===== src/rtl/step_controller.sv =====
// Run/single-step controller driving the clock divider's reset input.
// Conditions run_sw/step_btn and releases div_rst for whole processor-clock periods only.
module step_controller #(
  parameter int STEP_LEN   = 4,
  parameter int DEB_CYCLES = 8,
  parameter int CNT_W      = 16
) (
  input  logic             clk,
  input  logic             rst_n,
  input  logic             run_sw,
  input  logic             step_btn,
  input  logic             halt_req,
  output logic             div_rst,
  output logic             running,
  output logic             busy,
  output logic             halted,
  output logic [CNT_W-1:0] step_cnt
);

  localparam int PH_W  = (STEP_LEN > 1) ? $clog2(STEP_LEN) : 1;
  localparam int DEB_W = $clog2(DEB_CYCLES + 1);
  localparam logic [PH_W-1:0]  PH_LAST  = PH_W'(STEP_LEN - 1);
  localparam logic [DEB_W-1:0] DEB_LAST = DEB_W'(DEB_CYCLES - 1);

  typedef enum logic [1:0] {
    IDLE  = 2'd0,
    RUN   = 2'd1,
    DRAIN = 2'd2,
    STEP  = 2'd3
  } state_t;

  state_t            state, state_next;
  logic              run_meta, run_s;
  logic              step_meta, step_s;
  logic [DEB_W-1:0]  deb_cnt;
  logic              deb_level, deb_prev;
  logic              step_pulse;
  logic [PH_W-1:0]   phase;
  logic              phase_last;

  always_ff @(posedge clk or negedge rst_n) begin
    if (!rst_n) begin
      run_meta  <= 1'b0;
      run_s     <= 1'b0;
      step_meta <= 1'b0;
      step_s    <= 1'b0;
    end else begin
      run_meta  <= run_sw;
      run_s     <= run_meta;
      step_meta <= step_btn;
      step_s    <= step_meta;
    end
  end

  // The counter only runs while step_s differs from the accepted level, so any
  // toggle of the synced button (toward or away from it) restarts the count.
  always_ff @(posedge clk or negedge rst_n) begin
    if (!rst_n) begin
      deb_cnt   <= '0;
      deb_level <= 1'b0;
      deb_prev  <= 1'b0;
    end else begin
      deb_prev <= deb_level;
      if (step_s == deb_level) begin
        deb_cnt <= '0;
      end else if (deb_cnt == DEB_LAST) begin
        deb_cnt   <= '0;
        deb_level <= step_s;
      end else begin
        deb_cnt <= deb_cnt + 1'b1;
      end
    end
  end

  assign step_pulse = deb_level & ~deb_prev;
  assign phase_last = (phase == PH_LAST);

  always_ff @(posedge clk or negedge rst_n) begin
    if (!rst_n) begin
      halted <= 1'b0;
    end else if (halt_req) begin
      halted <= 1'b1;
    end
  end

  always_ff @(posedge clk or negedge rst_n) begin
    if (!rst_n) begin
      state   <= IDLE;
      div_rst <= 1'b1;
    end else begin
      state   <= state_next;
      div_rst <= (state_next == IDLE);
    end
  end

  always_comb begin
    state_next = state;
    case (state)
      IDLE: begin
        if (!halted) begin
          if (run_s) begin
            state_next = RUN;
          end else if (step_pulse) begin
            state_next = STEP;
          end
        end
      end
      RUN: begin
        if (!run_s || halt_req || halted) begin
          state_next = phase_last ? IDLE : DRAIN;
        end
      end
      DRAIN, STEP: begin
        if (phase_last) begin
          state_next = IDLE;
        end
      end
      default: state_next = IDLE;
    endcase
  end

  always_ff @(posedge clk or negedge rst_n) begin
    if (!rst_n) begin
      phase <= '0;
    end else if (state == IDLE && state_next != IDLE) begin
      phase <= '0;
    end else if (!div_rst) begin
      phase <= phase_last ? '0 : phase + 1'b1;
    end
  end

  always_ff @(posedge clk or negedge rst_n) begin
    if (!rst_n) begin
      step_cnt <= '0;
    end else if (!div_rst && phase_last) begin
      step_cnt <= step_cnt + 1'b1;
    end
  end

  assign running = (state == RUN) || (state == DRAIN);
  assign busy    = ~div_rst;

endmodule


===== config.mk =====
export PLATFORM = asap7
export DESIGN_NAME = step_controller
export DESIGN_NICKNAME = d
export VERILOG_FILES = /design/src/rtl/step_controller.sv
export SDC_FILE = /design/constraint.sdc
export NUM_CORES = 1
export LEC_CHECK = 0
export BUFFER_PORTS_ARGS = -buffer_cell BUFx4_ASAP7_75t_R
export CAP_MARGIN = 10
export CORE_MARGIN = 3
export CORE_UTILIZATION = 30
export CORNER = BC
export CTS_BUF_LIST = BUFx16f_ASAP7_75t_R
export DETAILED_ROUTE_END_ITERATION = 6
export MAX_ROUTING_LAYER = M5
export PLACE_DENSITY = 0.55
export SLEW_MARGIN = 20
export SYNTH_ARGS = -nofsm -noshare
export SYNTH_HDL_FRONTEND = slang
export SYNTH_SLANG_ARGS = --single-unit

===== constraint.sdc =====
# times in ps, capacitances in fF
create_clock -name clk -period 312 [get_ports clk]
set_input_delay 78 -clock clk [delete_from_list [all_inputs] [get_ports clk]]
set_output_delay 78 -clock clk [all_outputs]
set_load 1 [all_outputs]

Yosys cells after proc, flatten, opt, wreduce, memory -nomap -nowiden
Cells that the tools add are included.

word-level totals
  flip-flop bits (word level) = 32
  input port bits = 5
  output and inout bits = 20
  word-level logic and storage cells = 50

operators by class
  $add $sub $neg = 3
  equal/unequal tests = 7
  multiplexer cells = 12
  bitwise logic cells = 4
  reductions and logical operators = 12

operator list
  operator               number
  $mux 2                 9
  $add 16x1->16 const B  1
  $mux 4                 2
  $eq 2x2->1 const B     3
  $pmux 2 s3             1
  $add 4x1->4 const B    1
  $eq 4x3->1 const B     1
  $logic_not 2->1        2
  $logic_or 1x1->1       3
  $not 1->1              3
  $add 2x1->2 const B    1
  $eq 2x1->1 const B     1
  $logic_and 1x1->1      2
  $logic_not 1->1        2
  $ne 2x1->1 const B     1
  $reduce_and 2->1       1
  $reduce_bool 2->1      1
  $reduce_or 2->1        1
  $and 1x1->1            1
  $eq 1x1->1             1

Logic depth before layout (Yosys ltp)
Gate-level depths: netlist of the first run.

  depth after elaboration = 9
  gate-level depth with buffers = 5
  mapped depth without buffers = 4

Least setup slack after synthesis of the first run
OpenSTA, ideal clock, no wires.

  path kind = register to register
  start point = reg phase[0]
  end point = reg step_cnt[6]
  setup time = 14.7 ps
  data arrival time = 170.3 ps
  required time = 297.3 ps
  path slack = 127.0 ps
  cell stages (with the launch flop) = 6
  path buffers = 1
  clock period less this slack = 185.0 ps
  cell sequence = DFFASRHQNx1 > OR2x2 > OR5x1 > BUFx6f > OR3x1 > XNOR2x2

on the way
  longest elaborated chain between the ends = 2

ends and longest elaborated chain
  what                    line  source
  from (decl)             38    logic [PH_W-1:0] phase;
  from (signal assigned)  128   phase <= phase_last ? '0 : phase + 1'b1;
  $eq 2x2->1              76    assign phase_last = (phase == PH_LAST);
  $logic_and 1x1->1       135   end else if (!div_rst && phase_last) begin
  to (signal assigned)    136   step_cnt <= step_cnt + 1'b1;
  to (decl)               17    output logic [CNT_W-1:0] step_cnt

No other way between the ends.
A chain may end at the register's enable or synchronous reset.

Worst setup path after layout of the first run
  start point = reg state[1]
  end point = out running

on the way
  longest elaborated chain between the ends = 2
  elaborated cells between the ends (all ways) = 3
  those cells by class = eq/ne: 2; reduce/logical: 1

ends and longest elaborated chain
  what                                      line  source
  from (decl)                               32    state_t state, state_next;
  from (signal assigned)                    91    state <= state_next;
  $eq 2x1->1 or $eq 2x2->1 (tied branches)  140   assign running = (state == RUN) || (state == DRAIN);
  $logic_or 1x1->1 *                        140
  to (decl)                                 14    output logic running,

Mark *: on every way between the ends. The rest lies on a longest branch, timed or not.

==> results.txt, run 1 <==
----------------------------------------------------
[Setup path]
  WP data required ... 234 ps
  R2r endpoint ... step_cnt[12]$_DFFE_PN0P_
  Critical path arrival ... 130 ps
  R2r setup slk ... approximately 110 ps
  Worst reg2reg path depth ... 4
  Startpoint types ... register
  Origin of the critical flop-to-flop path ... phase[0]$_DFFE_PN0P_
  Critical Path Fanout Max ... 5
  Worst Setup End Kind ... output port
  Critical setup path kind ... register to output port

[Placed design]
  Post-placement cell area ... 26.7 um^2
  Cell Count Post-Placement ... 243
  Final weighted congestion in routability-driven placement ... approximately 0.55
  Number of buffers added on ports ... 24
  HPWL after detailed placement ... 291 um

[Global routing]
  Leftover overflow at the end of global routing ... 0
  M4 demand-to-capacity share in global routing ... 0.0153
  GRT Max-Usage Layer ... M2
  M2 track demand over resource in global routing ... 0.0556
  Global routing M3 resource utilization ... 0.0366
  Maximum number of pins on one net before global-route repair ... 33
  Via count of the first global-routing pass ... 1164
  Wire length of the first global-routing pass ... 609 um
  Global Route Usage Sum ... 0.0295

[CTS]
  Number of buffers created by CTS ... 5
  Register clock-pin slew on the reported worst setup and hold paths ... 7 ps
  Buffers from clock root to sink, at most ... 2
  Cell chosen for the clock root ... BUFx16f
  TritonCTS clock tree ... done
  H-tree depth reported by CTS ... 2
  Post-CTS Setup Inserts ... 0
  Clock net sink count ... 32
  Cts hold-fix bufs ... 0
  Insertion delay to the later sink of the worst-skew pair ... between 30 and 40 ps
  Gates resized, CTS repair ... 0

[Drt]
  Pre-Repair DR Iteration Count ... 2
  Detailed-route DRC error count ... 0
  Via count normalized by instance count ... approximately 5
  DRT iter0 DRCs ... 72
  Vias ... ~1200
  Antenna Violating Nets Remaining ... 0
  Drt wl/cell ... around 1.5 um
  Final wirelength ... 368 um

[Outcome]
  Result of the run ... complete, no violations

[Timing]
  Final critical delay including setup and external delays ... 208 ps
  Sum Neg Setup Slack ... 0 ps
  Final setup violation count ... 0
  Setup clock skew after layout ... ~2.2 ps
  Endpoints failing hold ... 0
  Worst Hold Slack ... 31.7 ps
  Final number of max-transition violations ... 0
  Actual transition at the worst max-transition pin ... 65.7 ps
  Setup repair after global routing missed its margin ... false
  Period utilization ... 0.667
  Slew margin rel. ... 0.795
  Top achievable clock speed ... just under 5000 MHz

[Die]
  Die area ... 208 um^2
  Number of core rows ... 30
  Total core area ... 67.8 um^2
  Top-level port count ... 25
  Effective utilization at floorplan ... 0.314
  Die Span Y ... 14.4 um
  Die span in x ... 14.4 um

[Pwr]
  Leakage power total ... 14.5 nW
  Power per cell area ... 14800 nW/um^2
  Worst vdd rail ir drop ... 5020 uV

[Logic synthesis]
  Summed instance area of the synthesized netlist ... 21.3 um^2
  Main flop type after synthesis ... DFFASRHQNx1
  Yosys cell types ... 23
  Post-synthesis sequential area ratio ... 0.569
  Synth async-reset ratio ... 1.00
  Synthesis warning total ... 1
  Cells after synthesis ... 129
  Mean Syn Cell Area ... 0.165 um^2
  Synthesized flop and latch total ... 32

[Cells and area]
  Final Cell Area ... 28.4 um^2
  Layout-stage area growth over the synthesis result ... 33.5%
  Antenna diodes ... 0
  Cell Count, Final, Fillers Out ... 250
  Total of fill cells in the finished design ... approximately 350
  Proportion of layout cells with a drive suffix above 1 ... 0.305
  Final net count ... roughly 200
  Post-Route Utilization ... 0.419

[Run]
  Number of max-cap violations ... 0

[Worst hold path]
  Start point of the worst hold path ... run_meta$_DFF_PN0_
  Worst hold stages ... 1
  Hold crit path type ... register to register
  Hold-critical path endpoint ... run_s$_DFF_PN0_

----------------------------------------------------
==> critical path: stages, from the launching register on <==
cell	delay (ps)
DFFASRHQNx1	51
XOR2x2	30
BUFx4	17
==> per-layer routing <==
layer	vias to the layer above	wire length [um]
M1	490	-
M2	694	176
M3	39	151
M4	12	36
M5	0	4
M6	0	0
M7	-	0
==> cells in the final DEF, fill, tap and decap left out, types with 2 or more instances in the layout <==
cell type	count
DFFASRHQNx1	32
TIEHIx1	32
INVx1	24
BUFx4	24
XNOR2x2	10
OR3x1	9
AND2x2	7
OR4x1	6
OAI21x1	6
AND3x1	5
BUFx16f	5
NOR2x1	4
OR2x2	4
XNOR2x1	4
AO21x1	3
XOR2x2	3
INVx2	3
NAND2x1	2
OR5x1	2
==> sequential cells by signal, indices dropped and copies added (netlist names) <==
register and flops:
deb_cnt 4, deb_level 1, deb_prev 1, div_rst 1
halted 1, phase 2, run_meta 1, run_s 1
state 2, step_cnt 16, step_meta 1, step_s 1
==> cell type report <==
cell class / instances / area (um^2) / share of cell area
clock inverter: 2 / 0.117 / 0.00410
multi-input combinational: 70 / 7.87 / 0.277
tie: 32 / 1.40 / 0.0492
sequential: 32 / 12.1 / 0.427
inverter: 25 / 1.11 / 0.0390
timing repair buffer: 24 / 2.45 / 0.0862
tap: 60 / 1.75 / 0.0615
clock buffer: 5 / 1.60 / 0.0564
==> cell families after synthesis <==
logic type                count (synthesis)  share of synthesized area
DFF                                      32                      0.569
buffers and inverters                    26                     0.0589
other                                     1                    0.00205
and+or+nand+nor                          41                      0.177
AOI/OAI and AO/OA                        12                     0.0616
xor gates and xnor gates                 17                      0.131
==> cell usage after synthesis, drive strengths merged, types with 2 or more instances <==
| cell | n | area (um^2) |
|---|---|---|
| AND2 | 7 | 0.612 |
| AND3 | 5 | 0.437 |
| AO21 | 3 | 0.262 |
| DFFASRHQN | 32 | 12.1 |
| INV | 25 | 1.11 |
| NAND2 | 2 | 0.175 |
| NOR2 | 4 | 0.350 |
| OAI21 | 6 | 0.700 |
| OR2 | 4 | 0.350 |
| OR3 | 9 | 0.787 |
| OR4 | 7 | 0.729 |
| OR5 | 2 | 0.233 |
| XNOR2 | 14 | 2.30 |
| XOR2 | 3 | 0.481 |
==> through the flow <==
stage	total power, mW	setup WS, ps
CTS	0.426	102
floorplan	0.196	127
finish	0.422	104
detailed placement	0.210	108
global placement	0.210	110
global route	0.435	99.5
==> power by group <==
group,switching [mW],leakage [nW],internal (mW)
clock network,0.0666,1.70,0.147
registers,0.0181,3.42,0.129
logic,0.0259,9.37,0.0352
==> worst max-delay path by stage <==
| stage | slack, ps | startpoint | endpoint | depth (start not counted) |
|---|---|---|---|---|
| 6_report | 104 | state[1]$_DFF_PN0_ | running | 2 |
| 5_1_grt | 100 | state[1]$_DFF_PN0_ | running | 2 |
| 4_1_cts | 102 | state[1]$_DFF_PN0_ | running | 2 |
| 3_5_place_dp | 108 | phase[0]$_DFFE_PN0P_ | step_cnt[12]$_DFFE_PN0P_ | 4 |
| 3_3_place_gp | 110 | phase[0]$_DFFE_PN0P_ | step_cnt[12]$_DFFE_PN0P_ | 4 |
| 2_1_floorplan | 127 | phase[0]$_DFFE_PN0P_ | step_cnt[6]$_DFFE_PN0P_ | 5 |
No activity file was read; power rests on OpenSTA's default activity.
==> run 2, diff against run 1 <==
- PLACE_DENSITY: 0.55 -> 0.57
- clock period: 312 -> 170 ps (I/O delays scaled with it)
==> run 2 against run 1 <==
The run now ends with negative setup slack unresolved. Register-to-register slack got worse by 110 ps. Final cell count rose by 9.6%. Combinational power rose by 140%. Critical path depth rose by 3. Global-route usage rose by 0.13 points. Non-clock buffer count rose by 23. First-iteration DRC count fell by 78%.
==> results.txt, run 2 (synthesized netlist as in run 1, its figures left out) <==
----------------------------------------------------
[Outcome]
  Result of the run ... finished with violations
  Violations in the final reports ... negative setup slack

[Cells and area]
  Registers with the most flip-flops ... step_cnt x16, deb_cnt x4
  Largest reg by FF count ... step_cnt
  Final Cell Area ... between 30 and 40 um^2
  Total of fill cells in the finished design ... around 350
  Final net count ... about 220
  Max FFs per register ... 16
  Commonest cells after routing, fill and taps aside ... DFFASRHQNx1 (32), TIEHIx1 (32), INVx1 (25)
  Area used by multi-input combinational logic ... 7.87 um^2
  Proportion of layout cells with a drive suffix above 1 ... 0.379
  Layout-stage area growth over the synthesis result ... 43.5%
  Flip-flop and latch area ... 12.1 um^2
  Antenna diodes ... 0
  Cell Count, Final, Fillers Out ... 274

[Pwr]
  Switching Share ... 0.264
  Power per cell area ... 26400 nW/um^2
  Leakage power total ... 18.0 nW
  Part of the power in the clock network ... 0.495
  Psw ... 0.213 mW
  Share of total power in sequential cells ... 0.323
  Int Pwr ... 0.594 mW
  Worst vdd rail ir drop ... 6830 uV
  Fraction of power consumed by combinational cells ... 0.182

[Timing]
  Worst Hold Slack ... approximately 16 ps
  Endpoints failing hold ... 0
  Top achievable clock speed ... 5720 MHz
  Slew margin rel. ... 0.803
  Sum Neg Setup Slack ... -10.0 ps
  Final number of max-transition violations ... 0
  Actual transition at the worst max-transition pin ... 62.9 ps
  Setup clock skew after layout ... 2.22 ps
  Min setup slack post-route ... -4.95 ps
  Final critical delay including setup and external delays ... 175 ps
  Period utilization ... 1.03
  Final setup violation count ... 4
  Setup repair after global routing missed its margin ... true

[Setup path]
  Critical path arrival ... 191 ps
  Max stage delay cell, worst path ... DFFASRHQNx1
  Worst Path Buf+Inv ... 1
  Ordered list of cells on the worst path ... OR2x2 > OR5x1 > BUFx6f > OR3x1 > XNOR2x2
  WP data required ... 186 ps
  R2r setup slk ... -5 ps
  Critical Path Fanout Max ... 10
  Cell family with the largest share of critical-path delay ... simple AND/OR/NAND/NOR gates
  Critical setup path kind ... register to register
  Startpoint types ... register
  Worst Setup End Kind ... register
  Delay of the slowest critical-path stage ... 42 ps

[Die]
  Die span in x ... 14.4 um
  Die Span Y ... between 10 and 15 um
  Die area ... 208 um^2
  Top-level port count ... 25
  Number of core rows ... 30
  Total core area ... 67.8 um^2
  Effective utilization at floorplan ... 0.314

[CTS]
  Buffers from clock root to sink, at most ... 2
  TritonCTS clock tree ... done
  Number of buffers created by CTS ... 5
  Cts hold-fix bufs ... 0
  Clock net sink count ... 32
  Register clock-pin slew on the reported worst setup and hold paths ... between 7 and 8 ps
  Insertion delay to the later sink of the worst-skew pair ... 31 ps
  H-tree depth reported by CTS ... 2
  Cell chosen for the clock root ... BUFx16f

[Placed design]
  Post-place setup slack ... -3.45 ps
  Final weighted congestion in routability-driven placement ... 0.570
  Number of buffers added on ports ... 24
  Cell Count Post-Placement ... 261
  HPWL after detailed placement ... roughly 310 um
  Post-placement cell area ... ~28 um^2

[Drt]
  M4 WL post-DR ... 32 um
  Drt wl/cell ... between 1 and 1.5 um
  Final wirelength ... approximately 390 um
  Detailed-route DRC error count ... 0
  Pre-Repair DR Iteration Count ... 2
  DRT iter0 DRCs ... 16
  Vias ... 1354
  Via count normalized by instance count ... 4.94
  M2 wire length ... 153 um
  Antenna Violating Nets Remaining ... 0
  Sum of M3 wire segment lengths after detailed routing ... between 150 and 200 um

[Global routing]
  Global Route Usage Sum ... 0.0309
  Wire length of the first global-routing pass ... 634 um
  Leftover overflow at the end of global routing ... 0
  Maximum number of pins on one net before global-route repair ... 33
  Via count of the first global-routing pass ... ~1300

[Worst hold path]
  Hold crit path type ... input port to register

[Run]
  Number of max-cap violations ... 0

----------------------------------------------------
run 2: cell count changes in the layout (fill, tap and decap cells not counted), sizes merged:
cell	previous run	this run
BUF	29	52
INV	27	28
run 2: final timing paths:
kind,from,to,depth (start not counted)
hold reg to reg,step_meta$_DFF_PN0_,step_s$_DFF_PN0_,1
max in group asynchronous,rst_n,div_rst$_DFF_PN1_,1
min in group asynchronous,rst_n,step_cnt[6]$_DFFE_PN0P_,1
hold / removal,run_sw,run_meta$_DFF_PN0_,1
setup reg to reg,step_cnt[2]$_DFFE_PN0P_,step_cnt[12]$_DFFE_PN0P_,5
setup / recovery,step_cnt[2]$_DFFE_PN0P_,step_cnt[12]$_DFFE_PN0P_,5
run 2: what timing repair did:
item,CTS,global route
setup buffers,3,2
gates resized for setup,0,0
setup endpoints to repair,6,9
hold endpoints to repair,0,0
pin swaps,1,3
run 2: metrics by stage:
step | power (mW) | util
3_3_place_gp | 0.405 | 0.418
6_report | 0.807 | 0.451
3_5_place_dp | 0.407 | 0.418
2_1_floorplan | 0.359 | -
5_1_grt | 0.833 | 0.451
4_1_cts | 0.809 | 0.448
run 2: power by group through the flow:
stage	sequential, mW	combinational (mW)	clock [mW]
CTS	0.260	0.144	0.404
detailed placement	0.264	0.143	0
finish	0.260	0.147	0.400
global placement	0.263	0.142	0
floorplan	0.270	0.0895	0
global route	0.263	0.155	0.415
run 2: area by class of cell:
cell class | instances | area share
clock buffers | 5 | 0.0525
clock inverters | 3 | 0.00573
inverters | 25 | 0.0363
multi-input cells | 70 | 0.258
flip-flops and latches | 32 | 0.397
well taps | 60 | 0.0573
tie cells | 32 | 0.0458
repair buffers | 47 | 0.148
run 2: layer usage:
layer / track usage / up-vias / share of wire
M1: - / 538 / -
M2: 0.0480 / 751 / 0.40
M3: 0.0438 / 45 / 0.47
M4: 0.0121 / 20 / 0.083
M5: 0.0127 / 0 / 0.049
M6: - / 0 / 0
M7: - / - / 0
==> run 3, diff against run 2 <==
- SETUP_SLACK_MARGIN: not set -> 15.0
==> run 3 against run 2 <==
The run still ends with negative setup slack unresolved. Sequential share of layout area is 2.4 points lower. Critical path depth stayed put. Final area is 6.3% higher. Non-clock buffer count is 18 higher. Utilization is 2.9 points higher. Routed wire length is 3.4% higher. Setup slack better by 2.4 ps. Combinational power is 5% higher. Fmax is 1.4% higher. Global-route usage is 0.14 points higher. Clock skew is 0.36 ps higher.
==> results.txt, run 3 (synthesized netlist as in run 1, its figures left out) <==
----------------------------------------------------
[Global routing]
  Wire length of the first global-routing pass ... 654 um
  Via count of the first global-routing pass ... about 1400
  Global Route Usage Sum ... 0.0322
  Maximum number of pins on one net before global-route repair ... 33
  Leftover overflow at the end of global routing ... 0

[Cells and area]
  Antenna diodes ... 0
  Max FFs per register ... 16
  Most common library cell in the layout ignoring fill and taps ... BUFx3
  Post-Route Utilization ... 0.479
  Layout-stage area growth over the synthesis result ... 52.6%
  Proportion of layout cells with a drive suffix above 1 ... 0.468
  Commonest cells after routing, fill and taps aside ... BUFx3 (40), DFFASRHQNx1 (32), TIEHIx1 (32)
  Registers with the most flip-flops ... step_cnt x16, deb_cnt x4
  Largest reg by FF count ... step_cnt
  Total of fill cells in the finished design ... 368
  Flip-flop and latch area ... 12.1 um^2
  Area used by multi-input combinational logic ... between 7 and 8 um^2
  Final net count ... 236

[Die]
  Number of core rows ... 30
  Effective utilization at floorplan ... 0.314
  Total core area ... 67.8 um^2
  Die span in x ... 14.4 um
  Die area ... around 210 um^2
  Top-level port count ... 25
  Die Span Y ... 14.4 um

[Pwr]
  Psw ... 0.211 mW
  Power per cell area ... 24900 nW/um^2
  Worst vdd rail ir drop ... 7080 uV
  Share of total power in sequential cells ... 0.323
  Part of the power in the clock network ... 0.485
  Leakage power total ... 21.2 nW
  Int Pwr ... 0.599 mW
  Fraction of power consumed by combinational cells ... 0.192
  Switching Share ... 0.260

[Timing]
  Setup repair after global routing missed its margin ... true
  Min setup slack post-route ... -2.50 ps
  Final number of max-transition violations ... 0
  Sum Neg Setup Slack ... -6.05 ps
  Final setup violation count ... 3
  Setup clock skew after layout ... 2.58 ps
  Slew margin rel. ... 0.816
  Endpoints failing hold ... 0
  Final critical delay including setup and external delays ... 173 ps
  Period utilization ... 1.01
  Actual transition at the worst max-transition pin ... 59.0 ps
  Top achievable clock speed ... roughly 5800 MHz

[Setup path]
  Critical setup path kind ... register to register
  Worst Path Buf+Inv ... 1
  Ordered list of cells on the worst path ... OR2x2 > OR5x1 > BUFx3 > OR3x1 > XNOR2x2
  WP data required ... approximately 190 ps
  Cell family with the largest share of critical-path delay ... simple AND/OR/NAND/NOR gates
  Critical Path Fanout Max ... 4
  Critical path arrival ... ~190 ps
  Startpoint types ... register
  Delay of the slowest critical-path stage ... 41 ps
  Max stage delay cell, worst path ... DFFASRHQNx1
  Worst Setup End Kind ... register

[Outcome]
  Result of the run ... finished with violations
  Violations in the final reports ... negative setup slack

[Placed design]
  Number of buffers added on ports ... 24
  HPWL after detailed placement ... just over 300 um
  Final weighted congestion in routability-driven placement ... 0.570
  Post-place setup slack ... -2.81 ps

[Drt]
  Via count normalized by instance count ... 4.86
  Detailed-route DRC error count ... 0
  DRT iter0 DRCs ... 15
  Pre-Repair DR Iteration Count ... 4
  Drt wl/cell ... 1.37 um
  Antenna Violating Nets Remaining ... 0
  Final wirelength ... 399 um
  Vias ... 1415

[CTS]
  Buffers from clock root to sink, at most ... 2
  Insertion delay to the later sink of the worst-skew pair ... approximately 32 ps
  Clock net sink count ... 32
  Cts hold-fix bufs ... 0
  Register clock-pin slew on the reported worst setup and hold paths ... 7 ps
  Number of buffers created by CTS ... 5
  H-tree depth reported by CTS ... 2
  Cell chosen for the clock root ... BUFx16f
  TritonCTS clock tree ... done

[Worst hold path]
  Hold crit path type ... input port to register

[Run]
  Number of max-cap violations ... 0

----------------------------------------------------
==> run 3: final timing paths <==
path	slack (ps)	cells past startpoint	start	end
max in group asynchronous	113	1	rst_n	div_rst$_DFF_PN1_
max	-3	5	step_cnt[2]$_DFFE_PN0P_	step_cnt[12]$_DFFE_PN0P_
min	16	1	step_btn	step_meta$_DFF_PN0_
max reg2reg	-3	5	step_cnt[2]$_DFFE_PN0P_	step_cnt[12]$_DFFE_PN0P_
min in group asynchronous	21	1	rst_n	step_cnt[6]$_DFFE_PN0P_
min reg2reg	31	1	run_meta$_DFF_PN0_	run_s$_DFF_PN0_
==> run 3: area by class of cell <==
cell class / instances / area share
Clock inverter: 2 / 0.00359
Tie cell: 32 / 0.0431
Tap cell: 60 / 0.0538
Inverter: 25 / 0.0386
Multi-Input combinational cell: 70 / 0.242
Timing Repair Buffer: 65 / 0.196
Clock buffer: 5 / 0.0493
Sequential cell: 32 / 0.373
==> run 3: routing by layer <==
metal / global-route usage / share of wire / wire [um]
M2: 0.0489 / 0.40 / 158
M3: 0.0472 / 0.49 / 195
M4: 0.0142 / 0.078 / 31
M5: 0.0112 / 0.035 / 14
M6: - / 0 / 0
M7: - / 0 / 0
==> run 3: metrics by stage <==
| step | std cells | power [mW] | instance area [um^2] | hold slack (ps) |
|---|---|---|---|---|
| after floorplan | 160 | 0.359 | 22.7 | 16.7 |
| after global placement | 260 | 0.403 | 28.2 | 31.2 |
| after detailed placement | 260 | 0.405 | 28.2 | 31.5 |
| after CTS | 287 | 0.813 | 31.9 | 15.1 |
| after global routing | 291 | 0.835 | 32.5 | 14.9 |
| final | 291 | 0.809 | 32.5 | 15.6 |
==> run 3: repair_timing <==
action                                  in CTS  in global routing
setup buffers                               20                  4
gates resized for setup                     15                 10
pin swaps                                    8                  8
endpoints found under the setup margin      28                 27
==> run 3: power by group through the flow <==
stage	clock (mW)	sequential (mW)	combinational, mW
after floorplan	0	0.270	0.0895
after global placement	0	0.264	0.138
after detailed placement	0	0.265	0.140
after CTS	0.397	0.262	0.154
after global routing	0.408	0.264	0.164
final	0.392	0.262	0.155
